[config.mk]
export PLATFORM = ihp-sg13g2
export DESIGN_NAME = writeback_select_stage
export DESIGN_NICKNAME = d
export VERILOG_FILES = /design/src/rtl/writeback_select_stage.sv
export SDC_FILE = /design/constraint.sdc
export NUM_CORES = 1
export LEC_CHECK = 0
export ABC_AREA = 0
export BUFFER_PORTS_ARGS = -buffer_cell sg13g2_buf_2
export CORE_UTILIZATION = 25
export CTS_CLUSTER_DIAMETER = 30
export DETAILED_ROUTE_END_ITERATION = 6
export GPL_TIMING_DRIVEN = 0
export PLACE_DENSITY = 0.49
export SLEW_MARGIN = 20
export SYNTH_ARGS = -nofsm -noshare
export SYNTH_HDL_FRONTEND = slang
export SYNTH_SLANG_ARGS = --single-unit
[constraint.sdc]
create_clock -name CLK -period 1 [get_ports CLK]
set_input_delay 0.15 -clock CLK [delete_from_list [all_inputs] [get_ports CLK]]
set_output_delay 0.15 -clock CLK [all_outputs]
set_load 0.02 [all_outputs]
[src/rtl/writeback_select_stage.sv]
// writeback_select_stage: registered write-back mux with load-miss stall.
// Picks one of NUM_SRC sources and presents data/reg/strobe one cycle later.
// Memory-sourced writes wait in WAIT_MEM while BUSYWAIT is high.
module writeback_select_stage #(
    parameter int DATA_WIDTH     = 8,
    parameter int NUM_SRC        = 2,
    parameter int SEL_WIDTH      = 1,
    parameter int REG_ADDR_WIDTH = 3,
    parameter int MEM_SRC        = 1
) (
    input  logic                          CLK,
    input  logic                          RESET,
    input  logic [NUM_SRC*DATA_WIDTH-1:0] SRC_DATA,
    input  logic [SEL_WIDTH-1:0]          WRITEMUX_SEL,
    input  logic                          WRITEENABLE,
    input  logic [REG_ADDR_WIDTH-1:0]     WRITEREG,
    input  logic                          BUSYWAIT,
    output logic                          STALL,
    output logic [DATA_WIDTH-1:0]         WB_DATA,
    output logic [REG_ADDR_WIDTH-1:0]     WB_REG,
    output logic                          WB_EN,
    output logic                          SEL_ERR
);

    typedef enum logic {PASS = 1'b0, WAIT_MEM = 1'b1} state_t;

    state_t                    state_q, state_d;
    logic [DATA_WIDTH-1:0]     wb_data_q, wb_data_d;
    logic [REG_ADDR_WIDTH-1:0] wb_reg_q, wb_reg_d;
    logic [REG_ADDR_WIDTH-1:0] pend_reg_q, pend_reg_d;
    logic                      wb_en_q, wb_en_d;
    logic                      sel_err_q, sel_err_d;

    logic [DATA_WIDTH-1:0]     sel_data;
    logic [DATA_WIDTH-1:0]     mem_data;
    logic                      sel_ok;
    logic                      sel_mem;
    logic                      stall;

    // Source decode: selected data, range check and memory-source match
    always_comb begin
        sel_data = '0;
        for (int i = 0; i < NUM_SRC; i++) begin
            if (int'(WRITEMUX_SEL) == i) sel_data = SRC_DATA[i*DATA_WIDTH +: DATA_WIDTH];
        end
        mem_data = SRC_DATA[MEM_SRC*DATA_WIDTH +: DATA_WIDTH];
        sel_ok   = (int'(WRITEMUX_SEL) < NUM_SRC);
        sel_mem  = (int'(WRITEMUX_SEL) == MEM_SRC);
    end

    // Next-state and output logic; write strobe defaults low so it pulses
    always_comb begin
        state_d    = state_q;
        wb_data_d  = wb_data_q;
        wb_reg_d   = wb_reg_q;
        pend_reg_d = pend_reg_q;
        wb_en_d    = 1'b0;
        sel_err_d  = sel_err_q;
        stall      = 1'b0;
        unique case (state_q)
            PASS: begin
                if (WRITEENABLE) begin
                    if (!sel_ok) begin
                        // Out-of-range select: drop the write, flag it stickily
                        sel_err_d = 1'b1;
                    end else if (sel_mem && BUSYWAIT) begin
                        // Load miss: hold the destination until memory is ready
                        stall      = 1'b1;
                        pend_reg_d = WRITEREG;
                        state_d    = WAIT_MEM;
                    end else begin
                        wb_data_d = sel_data;
                        wb_reg_d  = WRITEREG;
                        wb_en_d   = 1'b1;
                    end
                end
            end
            WAIT_MEM: begin
                // Upstream request is frozen; only BUSYWAIT matters here
                stall = 1'b1;
                if (!BUSYWAIT) begin
                    wb_data_d = mem_data;
                    wb_reg_d  = pend_reg_q;
                    wb_en_d   = 1'b1;
                    state_d   = PASS;
                end
            end
            default: state_d = PASS;
        endcase
    end

    // State and output registers; reset wins over everything, abandoning a pending load
    always_ff @(posedge CLK) begin
        if (RESET) begin
            state_q    <= PASS;
            wb_data_q  <= '0;
            wb_reg_q   <= '0;
            pend_reg_q <= '0;
            wb_en_q    <= 1'b0;
            sel_err_q  <= 1'b0;
        end else begin
            state_q    <= state_d;
            wb_data_q  <= wb_data_d;
            wb_reg_q   <= wb_reg_d;
            pend_reg_q <= pend_reg_d;
            wb_en_q    <= wb_en_d;
            sel_err_q  <= sel_err_d;
        end
    end

    assign STALL   = stall;
    assign WB_DATA = wb_data_q;
    assign WB_REG  = wb_reg_q;
    assign WB_EN   = wb_en_q;
    assign SEL_ERR = sel_err_q;

endmodule
==> results of run 1 <==
==> sequential cells by signal (all words and copies together) (netlist names) <==
register    cells
WB_DATA         8
WB_EN           1
WB_REG          3
pend_reg_q      3
state_q         1
==> what timing repair did <==
item                                    in CTS  in global routing
pin swaps                                    3                 17
endpoints found under the setup margin      13                 10
hold buffers                                 0                  0
setup buffers                                4                  6
endpoints found under the hold margin        0                  0
resized for setup                           14                 10
==> per-layer routing <==
layer / wire length (um) / share of wire / global-route usage / vias up
Metal5: 0 / 0 / 0 / -
Metal4: 4 / 0.0012 / 0 / 0
Metal3: 1760 / 0.52 / 0.0697 / 4
Metal2: 1600 / 0.48 / 0.0822 / 326
Metal1: - / - / - / 430
==> Yosys cell counts, types with 2 or more instances <==
cell type / instances / area share
dfrbpq_1: 16 / 0.50
nor2_1: 16 / 0.074
nor3_1: 12 / 0.069
mux2_1: 11 / 0.13
nor2_2: 9 / 0.063
a21oi_1: 4 / 0.023
buf_8: 3 / 0.045
nand2_1: 3 / 0.014
o21ai_1: 3 / 0.017
buf_1: 2 / 0.0093
==> where the power goes <==
part | internal (uW) | total (uW) | switching [uW]
clock | 183 | 334 | 151
sequential | 918 | 931 | 13.6
combinational | 156 | 287 | 130
total | 1260 | 1550 | 295
==> worst max-delay path, delay by kind of cell, from the launching register on <==
family / cells / cell delay [ns]
simple gates: 3 / 0.21
compound gates: 1 / 0.15
flops: 1 / 0.18
buf+inv: 4 / 0.32
==> per-stage QoR <==
step                setup TNS, ns  instances  hold WS, ns  setup slack, ns
finish                          0        158        0.142           0.0293
global placement                0        139        0.294           0.0710
floorplan                       0        103        0.209            0.170
CTS                             0        153        0.134          0.00386
global route               -0.207        158        0.141          -0.0410
detailed placement          -4.01        144        0.298           -0.408
==> cell families (layout without fill, tap and decap cells) <==
group,Yosys count,in the layout,share of synthesized area
buffers and inverters,7,62,0.0671
muxes,11,11,0.127
DFF,16,16,0.500
AOI/OAI and AO/OA,9,9,0.0590
other,2,17,0.00926
and+or+nand+nor,43,43,0.237
==> layout make-up <==
class / instances / area (um^2)
timing repair buffer: 50 / 553
clock buffer: 5 / 72.6
multi-input combinational: 63 / 719
sequential: 16 / 784
buffer: 6 / 99.8
fill: 399 / 3590
inverter: 1 / 5.44
tie: 17 / 123
==> worst min-delay path by stage <==
stage                     cells past startpoint                       start                         end
after floorplan                               1                       RESET     WB_DATA[1]$_SDFFE_PP0P_
after global placement                        2  pend_reg_q[0]$_SDFFE_PP0P_  pend_reg_q[0]$_SDFFE_PP0P_
after detailed placement                      2  pend_reg_q[0]$_SDFFE_PP0P_  pend_reg_q[0]$_SDFFE_PP0P_
after CTS                                     3                 WRITEREG[0]  pend_reg_q[0]$_SDFFE_PP0P_
after global routing                          3                    BUSYWAIT          state_q$_SDFF_PP0_
final                                         3                 WRITEREG[0]  pend_reg_q[0]$_SDFFE_PP0P_
==> cells in the final DEF (no fill, tap or decap), drive strengths merged <==
cell type / netlist / final
a21o: 1 / 1
a21oi: 5 / 5
buf: 6 / 61
dfrbpq: 16 / 16
inv: 1 / 1
mux2: 11 / 11
nand2: 3 / 3
nand2b: 1 / 1
nand3: 1 / 1
nor2: 25 / 25
nor3: 12 / 12
o21ai: 3 / 3
or2: 1 / 1
tiehi: 1 / 16
tielo: 1 / 1
==> results.txt, run 1 <==
LEAKAGE = 0.236 uW
max-fanout violation count = 0
routed wire length = 3370 um
Routed Antenna Nets = 0
Ports = 38
Yosys cell types = 19
DR vias/cell = 4.81
CTS tree = built
startpoint types = flop
width of the die = 114 um
final design area excluding fillers = 0.00236 mm^2
synthesis-to-layout area growth = 50.3%
Overflow after GRT = 0
crit path time final = 0.971 ns
beginning of the critical path = state_q$_SDFF_PP0_
CP endpoint = WB_REG[1]$_SDFFE_PP0P_
DRT Pass-1 Iters = 2
hpwl dp = 2690 um
Critical Path AT = 1.03 ns
worst vdd ir = 4.83 mV
Reg clk slew, reported paths = 0.04 ns
CP Capture Type = flop
outcome = finished, final reports clean
Critical R2R Launch = state_q$_SDFF_PP0_
fin. max-slew vios = 0
Core Util, Final = 0.396
Vias = 760
clk buf depth = 2
Placed Area = 0.00204 mm^2
latest clock arrival within the worst-skew pair = 0.18 ns
Max-Cap Viols = 0
CP max stage delay = 0.18 ns
Tot GR Track Use = 0.0377
CTS H-Tree Depth = 2
worst slew pin tran = 0.200 ns
share of cells above drive strength 1 = 0.449
Power Dens Cells = 659 mW/mm^2
final setup fails = 0
worst r2r path cells = 8
initial antenna violation count = 0
Core Area = 0.00595 mm^2
# clock sinks = 16
total chip power = 1550 uW
Yosys Warn Count = 1
FF-to-FF setup slack = 0.03 ns
ANT cells = 0
Slowest cell on crit path = dfrbpq_1
first-pass GRT wire length = 5180 um
#FFs+latches synth = 16
pin count of the biggest net entering global routing = 9
Post-Synthesis Cell Area = 0.00157 mm^2
# nets final = 184
root buffer cell = buf_4
Slew headroom = 0.920
Avg Inst Size Synth = 17.8 um^2
Crit Reg-Reg Endpoint = WB_REG[1]$_SDFFE_PP0P_
Vert. Die Dim = 114 um
Post-route DRC = 0
Taps Inserted = 0
CTS Buf Count = 5
RD Place Congestion = 0.477
Layout Skew = 0.00312 ns
critical-path cell list = or2_1 -> buf_8 -> buf_16 -> a21o_2 -> buf_8 -> buf_16 -> nor2_2 -> nor3_2
CP Max Fanout = 8
DR WL/cell = 21.3 um
# rows = 20
Crit Path Category = reg2reg
Hold Crit Class = in2reg
CP Data Required Time = 1.06 ns
Die ar. = 0.0130 mm^2
Synth Instances = 88
top_reg_cell synth = dfrbpq_1
initial core utilization = 0.263
vias in the first global route = 849
period utilisation layout = 0.971
drt initial violations = 28
Final Hold Viols = 0
Seq/Total Area, Yosys = 0.500
port bufs = 36
RSZ-0062 raised after global routing = true
Fmax = 1030 MHz
(Power assumes the default switching activity.)
==> inputs of run 2 (changes only) <==
--- a/config.mk
+++ b/config.mk
@@ -6,7 +6,9 @@
 export NUM_CORES = 1
 export LEC_CHECK = 0
 export ABC_AREA = 0
+export ABC_CLOCK_PERIOD_IN_PS = 1000
 export BUFFER_PORTS_ARGS = -buffer_cell sg13g2_buf_2
+export CORE_MARGIN = 35
 export CORE_UTILIZATION = 25
 export CTS_CLUSTER_DIAMETER = 30
 export DETAILED_ROUTE_END_ITERATION = 6
==> run 2 against run 1 <==
Setup slack worse by 0.00095 ns; design area down 2.2%; sequential share of layout area grew 0.76 points; non-clock buffer count down 1; register-to-register slack about the same; sequential power about the same; count of clock-buffer cells in the layout stayed put; total power fell by 1.0%; hold slack about the same; final cell count shrank 0.63%; highest routed layer is now Metal3.
==> results.txt, run 2 (same netlist as run 1, synthesis figures left out) <==
outcome = finished, final reports clean
Routed Antenna Nets = 0 (unchanged)
Vias = 765 (+0.66%)
Die ar. = 0.0223 mm^2 (+71%)
Hold Crit Class = in2reg
Slew headroom = 0.921 (+0.000996)
startpoint types = flop
sw power = 288 uW (-2.3%)
worst vdd ir = 2.85 mV (-41%)
DR WL/cell = 25.5 um (+20%)
root buffer cell = buf_4
RSZ-0062 raised after global routing = true
worst setup margin = 0.0283 ns (-0.000954 ns)
LEAKAGE = 0.237 uW (+0.63%)
Overflow after GRT = 0 (unchanged)
routed wire length = 4010 um (+19%)
fin. max-slew vios = 0 (unchanged)
Post-route DRC = 0 (unchanged)
pin count of the biggest net entering global routing = 9 (unchanged)
# clock sinks = 16 (unchanged)
CTS tree = built
hold_buf cts = 0 (unchanged)
port bufs = 36 (unchanged)
ANT cells = 0 (unchanged)
vias in the first global route = 839 (-1.2%)
Fmax = 1030 MHz (about the same)
final hold slack = 0.142 ns (+0.0000580 ns)
final setup fails = 0 (unchanged)
latest clock arrival within the worst-skew pair = 0.18 ns (about the same)
synthesis-to-layout area growth = 47.0%
most frequent cells in the layout = buf_2, dfrbpq_1, tiehi
initial antenna violation count = 0 (unchanged)
Vert. Die Dim = 149 um (+31%)
DR vias/cell = 4.87 (+1.3%)
Tot GR Track Use = 0.0244 (-0.0133)
total chip power = 1540 uW (-1.0%)
CTS H-Tree Depth = 2 (unchanged)
CP Max Fanout = 8 (unchanged)
Reg clk slew, reported paths = 0.04 ns (about the same)
RD Place Congestion = 0.549 (+15%)
number of flip-flops in the largest register = 8 (unchanged)
CP Capture Type = flop
Power Dens Cells = 667 mW/mm^2 (+1.3%)
worst slew pin tran = 0.197 ns (-0.00250 ns)
first-pass GRT wire length = 5590 um (+8.1%)
DRT Pass-1 Iters = 2 (unchanged)
Core Util, Final = 0.387 (-0.00884)
crit path time final = 0.972 ns (+0.000954 ns)
CTS Buf Count = 5 (unchanged)
# rows = 20 (unchanged)
Layout Skew = 0.00182 ns (-0.00130 ns)
fin cells = 157 (-0.63%)
initial core utilization = 0.263 (unchanged)
Critical Path AT = 1.03 ns (about the same)
clk buf depth = 2 (unchanged)
clock power share = 0.214 (about the same)
commonest non-fill, non-tap cell in the layout = buf_2
placed insts = 144 (unchanged)
P_int = 1250 uW (-0.70%)
# nets final = 183 (-0.54%)
Crit Path Category = reg2reg
CP Data Required Time = 1.06 ns (about the same)
Final Hold Viols = 0 (unchanged)
width of the die = 149 um (+31%)
switching share of power = 0.188 (-0.00252)
Max-Cap Viols = 0 (unchanged)
Taps Inserted = 0 (unchanged)
Combinational Power Share = 0.180 (-0.005)
Seq pwr share = 0.606 (+0.006)
Ports = 38 (unchanged)
hpwl dp = 3400 um (+26%)
share of cells above drive strength 1 = 0.420 (-0.0290)
period utilisation layout = 0.972 (about the same)
drt initial violations = 3 (-89%)
Core Area = 0.00595 mm^2 (unchanged)
max-fanout violation count = 0 (unchanged)
pre-CTS setup slack = -0.411 ns (-0.00260 ns)
## run 2: power groups by stage
stage | Clock (uW) | Sequential (uW) | Combinational, uW
floorplan | 0 | 960 | 119
global placement | 0 | 939 | 230
detailed placement | 0 | 940 | 236
CTS | 343 | 931 | 258
global route | 370 | 933 | 302
finish | 329 | 931 | 277
## run 2: final timing paths
kind,startpoint,endpoint,slack [ns],cells after the start
worst max-delay path,state_q$_SDFF_PP0_,WB_REG[2]$_SDFFE_PP0P_,0.03,8
worst min-delay path,BUSYWAIT,state_q$_SDFF_PP0_,0.14,3
worst max register to register,state_q$_SDFF_PP0_,WB_REG[2]$_SDFFE_PP0P_,0.03,8
worst min register to register,WB_DATA[3]$_SDFFE_PP0P_,WB_DATA[3]$_SDFFE_PP0P_,0.31,2
## run 2: timing repair
action,in CTS,in global routing
pin swaps,3,11
setup buffers,3,5
setup endpoints to repair,13,11
hold endpoints to repair,0,0
gates resized for setup,12,6
gates cloned,0,0
## run 2: through the flow
step / area, um^2 / TNS (ns)
floorplan: 1680 / 0
global placement: 2000 / 0
detailed placement: 2040 / -4.13
CTS: 2190 / 0
global route: 2300 / -0.0707
finish: 2300 / 0
## run 2: final cells by class
cell class | instances | area, um^2
inverters | 1 | 5.44
multi-input cells | 63 | 697
flip-flops and latches | 16 | 784
clock buffers | 5 | 72.6
plain buffers | 6 | 99.8
repair buffers | 49 | 523
fillers | 406 | 3650
tie cells | 17 | 123
## run 2: metal layers
layer / GRT usage / wire, um
Metal2: 0.0475 / 1800
Metal3: 0.0496 / 2220
Metal4: 0 / 0
Metal5: 0 / 0
## run 2: worst max-delay path, stage by stage (launching register included)
cell      delay, ns
dfrbpq_1       0.18
or2_1          0.12
buf_8          0.08
buf_16         0.07
a21o_2         0.14
buf_8          0.08
buf_16         0.08
nor2_2         0.05
nor3_2         0.04
==> inputs of run 3 (changes only) <==
--- a/config.mk
+++ b/config.mk
@@ -8,12 +8,11 @@
 export ABC_AREA = 0
 export ABC_CLOCK_PERIOD_IN_PS = 1000
 export BUFFER_PORTS_ARGS = -buffer_cell sg13g2_buf_2
-export CORE_MARGIN = 35
 export CORE_UTILIZATION = 25
 export CTS_CLUSTER_DIAMETER = 30
 export DETAILED_ROUTE_END_ITERATION = 6
 export GPL_TIMING_DRIVEN = 0
-export PLACE_DENSITY = 0.49
+export PLACE_DENSITY = 0.52
 export SLEW_MARGIN = 20
 export SYNTH_ARGS = -nofsm -noshare
 export SYNTH_HDL_FRONTEND = slang
==> run 3 against run 2 <==
Flip-flop and latch count stayed put; clock power hardly changed; design area is 5.0% higher; clock skew is 0.0034 ns higher; fmax is 0.91% lower; total power is 2.0% higher; count of clock-buffer cells in the layout stayed put; largest cell class unchanged.
==> results.txt, run 3 (same netlist as run 1, synthesis figures left out) <==
outcome = finished, final reports clean
Reg clk slew, reported paths = 0.04 ns (about the same)
Die ar. = 0.0130 mm^2 (-41%)
root buffer cell = buf_4
Hold Crit Class = in2reg
CP Max Fanout = 8 (unchanged)
latest clock arrival within the worst-skew pair = 0.18 ns (about the same)
routed wire length = 3430 um (-15%)
width of the die = 114 um (-23%)
fill count = 398 (-2.0%)
DR WL/cell = 21.6 um (-16%)
Crit Path Category = reg2reg
port bufs = 36 (unchanged)
synthesis-to-layout area growth = 54.3%
hold_buf cts = 0 (unchanged)
# nets final = 185 (+1.1%)
first-pass GRT wire length = 5100 um (-8.9%)
share of cells above drive strength 1 = 0.509 (+0.0891)
pin count of the biggest net entering global routing = 9 (unchanged)
Routed Antenna Nets = 0 (unchanged)
grt Metal2 use = 0.0837 (+0.0361)
drt initial violations = 32 (+29)
crit path time final = 0.981 ns (+0.00892 ns)
Tot GR Track Use = 0.0372 (+0.0128)
CP Capture Type = flop
Max-Cap Viols = 0 (unchanged)
min-delay src = WRITEREG[0]
DRT Pass-1 Iters = 3 (+1)
Crit Reg-Reg Endpoint = WB_REG[2]$_SDFFE_PP0P_
CTS Buf Count = 5 (unchanged)
Hold EP = pend_reg_q[0]$_SDFFE_PP0P_
startpoint types = flop
initial core utilization = 0.263 (unchanged)
worst slew pin tran = 0.196 ns (-0.00138 ns)
Taps Inserted = 0 (unchanged)
# rows = 20 (unchanged)
FF-to-FF setup slack = 0.02 ns (about the same)
most frequent cells in the layout = buf_2, nor2_2, tiehi
final hold slack = 0.140 ns (-0.00190 ns)
period utilisation layout = 0.981 (+0.00892)
hpwl dp = 2710 um (-20%)
Vert. Die Dim = 114 um (-23%)
RSZ-0062 raised after global routing = true
number of flip-flops in the largest register = 8 (unchanged)
Setup TNS Final = 0 ns (unchanged)
Core Area = 0.00595 mm^2 (unchanged)
Vias = 749 (-2.1%)
Metal4 Usage GRT = 0 (unchanged)
RD Place Congestion = 0.503 (-8.5%)
CP Data Required Time = 1.06 ns (about the same)
LEAKAGE = 0.233 uW (-1.8%)
# clock sinks = 16 (unchanged)
max-fanout violation count = 0 (unchanged)
Layout Skew = 0.00519 ns (+0.00337 ns)
CTS tree = built
CTS H-Tree Depth = 2 (unchanged)
worst r2r path cells = 8 (unchanged)
DR vias/cell = 4.71 (-3.3%)
Critical Path AT = 1.04 ns (about the same)
Slew headroom = 0.922 (about the same)
WHS Path Cells = 3 (unchanged)
commonest non-fill, non-tap cell in the layout = buf_2
Power Dens Cells = 648 mW/mm^2 (-2.8%)
fin. max-slew vios = 0 (unchanged)
clk buf depth = 2 (unchanged)
ANT cells = 0 (unchanged)
Post-route DRC = 0 (unchanged)
final setup fails = 0 (unchanged)
initial antenna violation count = 0 (unchanged)
Critical R2R Launch = state_q$_SDFF_PP0_
worst vdd ir = 3.28 mV (+15%)
Ports = 38 (unchanged)
global routing's busiest layer = Metal2
GR Util Metal3 = 0.0669 (+0.0172)
Overflow after GRT = 0 (unchanged)
Fmax = 1020 MHz (-0.91%)
Final Hold Viols = 0 (unchanged)
vias in the first global route = 829 (-1.2%)
run 3: cell types whose count changed in the layout (fill, tap and decap cells not counted):
cell | before | now
buf_16 | 2 | 3
nor2_2 | 10 | 18
buf_2 | 37 | 38
nor2_1 | 15 | 7
nor3_2 | 4 | 8
dfrbpq_2 | 0 | 1
nor3_1 | 8 | 4
dfrbpq_1 | 16 | 15
run 3: timing repair:
item | in CTS | in global routing
pin swaps | 3 | 20
setup endpoints to repair | 13 | 11
resized for setup | 13 | 20
setup buffers | 4 | 8
run 3: worst max-delay path, stage by stage, from the launching register on:
cell      delay, ns
dfrbpq_2       0.19
or2_1          0.12
buf_8          0.08
buf_16         0.07
a21o_2         0.15
buf_8          0.08
buf_16         0.08
nor2_2         0.05
nor3_2         0.04
run 3: per-layer routing:
layer	vias up	wire, um
Metal5	-	0
Metal1	437	-
Metal2	308	1700
Metal3	4	1730
Metal4	0	4
run 3: final cells by class:
cell class / instances / area (um^2) / area share
Clock buffer: 5 / 72.6 / 0.0300
Multi-Input combinational cell: 63 / 755 / 0.312
Sequential cell: 16 / 786 / 0.325
Inverter: 1 / 5.44 / 0.00225
Tie cell: 17 / 123 / 0.0510
Buffer: 6 / 99.8 / 0.0413
Timing Repair Buffer: 51 / 577 / 0.239
run 3: power by group:
part / switching (uW) / total [uW] / internal, uW
clock: 148 / 332 / 183
sequential: 14.6 / 933 / 919
combinational: 138 / 303 / 166
total: 301 / 1570 / 1270
run 3: worst max path at each step:
stage                        from                       to  cells after the start
2_1_floorplan  state_q$_SDFF_PP0_  WB_DATA[0]$_SDFFE_PP0P_                      6
3_3_place_gp         WRITEMUX_SEL  WB_DATA[0]$_SDFFE_PP0P_                      7
3_5_place_dp         WRITEMUX_SEL  WB_DATA[5]$_SDFFE_PP0P_                      9
4_1_cts        state_q$_SDFF_PP0_   WB_REG[0]$_SDFFE_PP0P_                      9
5_1_grt        state_q$_SDFF_PP0_  WB_DATA[0]$_SDFFE_PP0P_                      8
6_report       state_q$_SDFF_PP0_   WB_REG[2]$_SDFFE_PP0P_                      8
run 3: metrics by stage:
step | cells | utilization | setup slack [ns] | area (um^2) | total power [uW]
6_report | 159 | 0.406 | 0.0194 | 2420 | 1570
5_1_grt | 159 | 0.406 | -0.0286 | 2420 | 1650
4_1_cts | 153 | 0.373 | 0.00255 | 2220 | 1540
3_5_place_dp | 144 | 0.343 | -0.423 | 2040 | 1170
3_3_place_gp | 139 | 0.337 | 0.0739 | 2000 | 1160
2_1_floorplan | 103 | - | 0.170 | 1680 | 1080
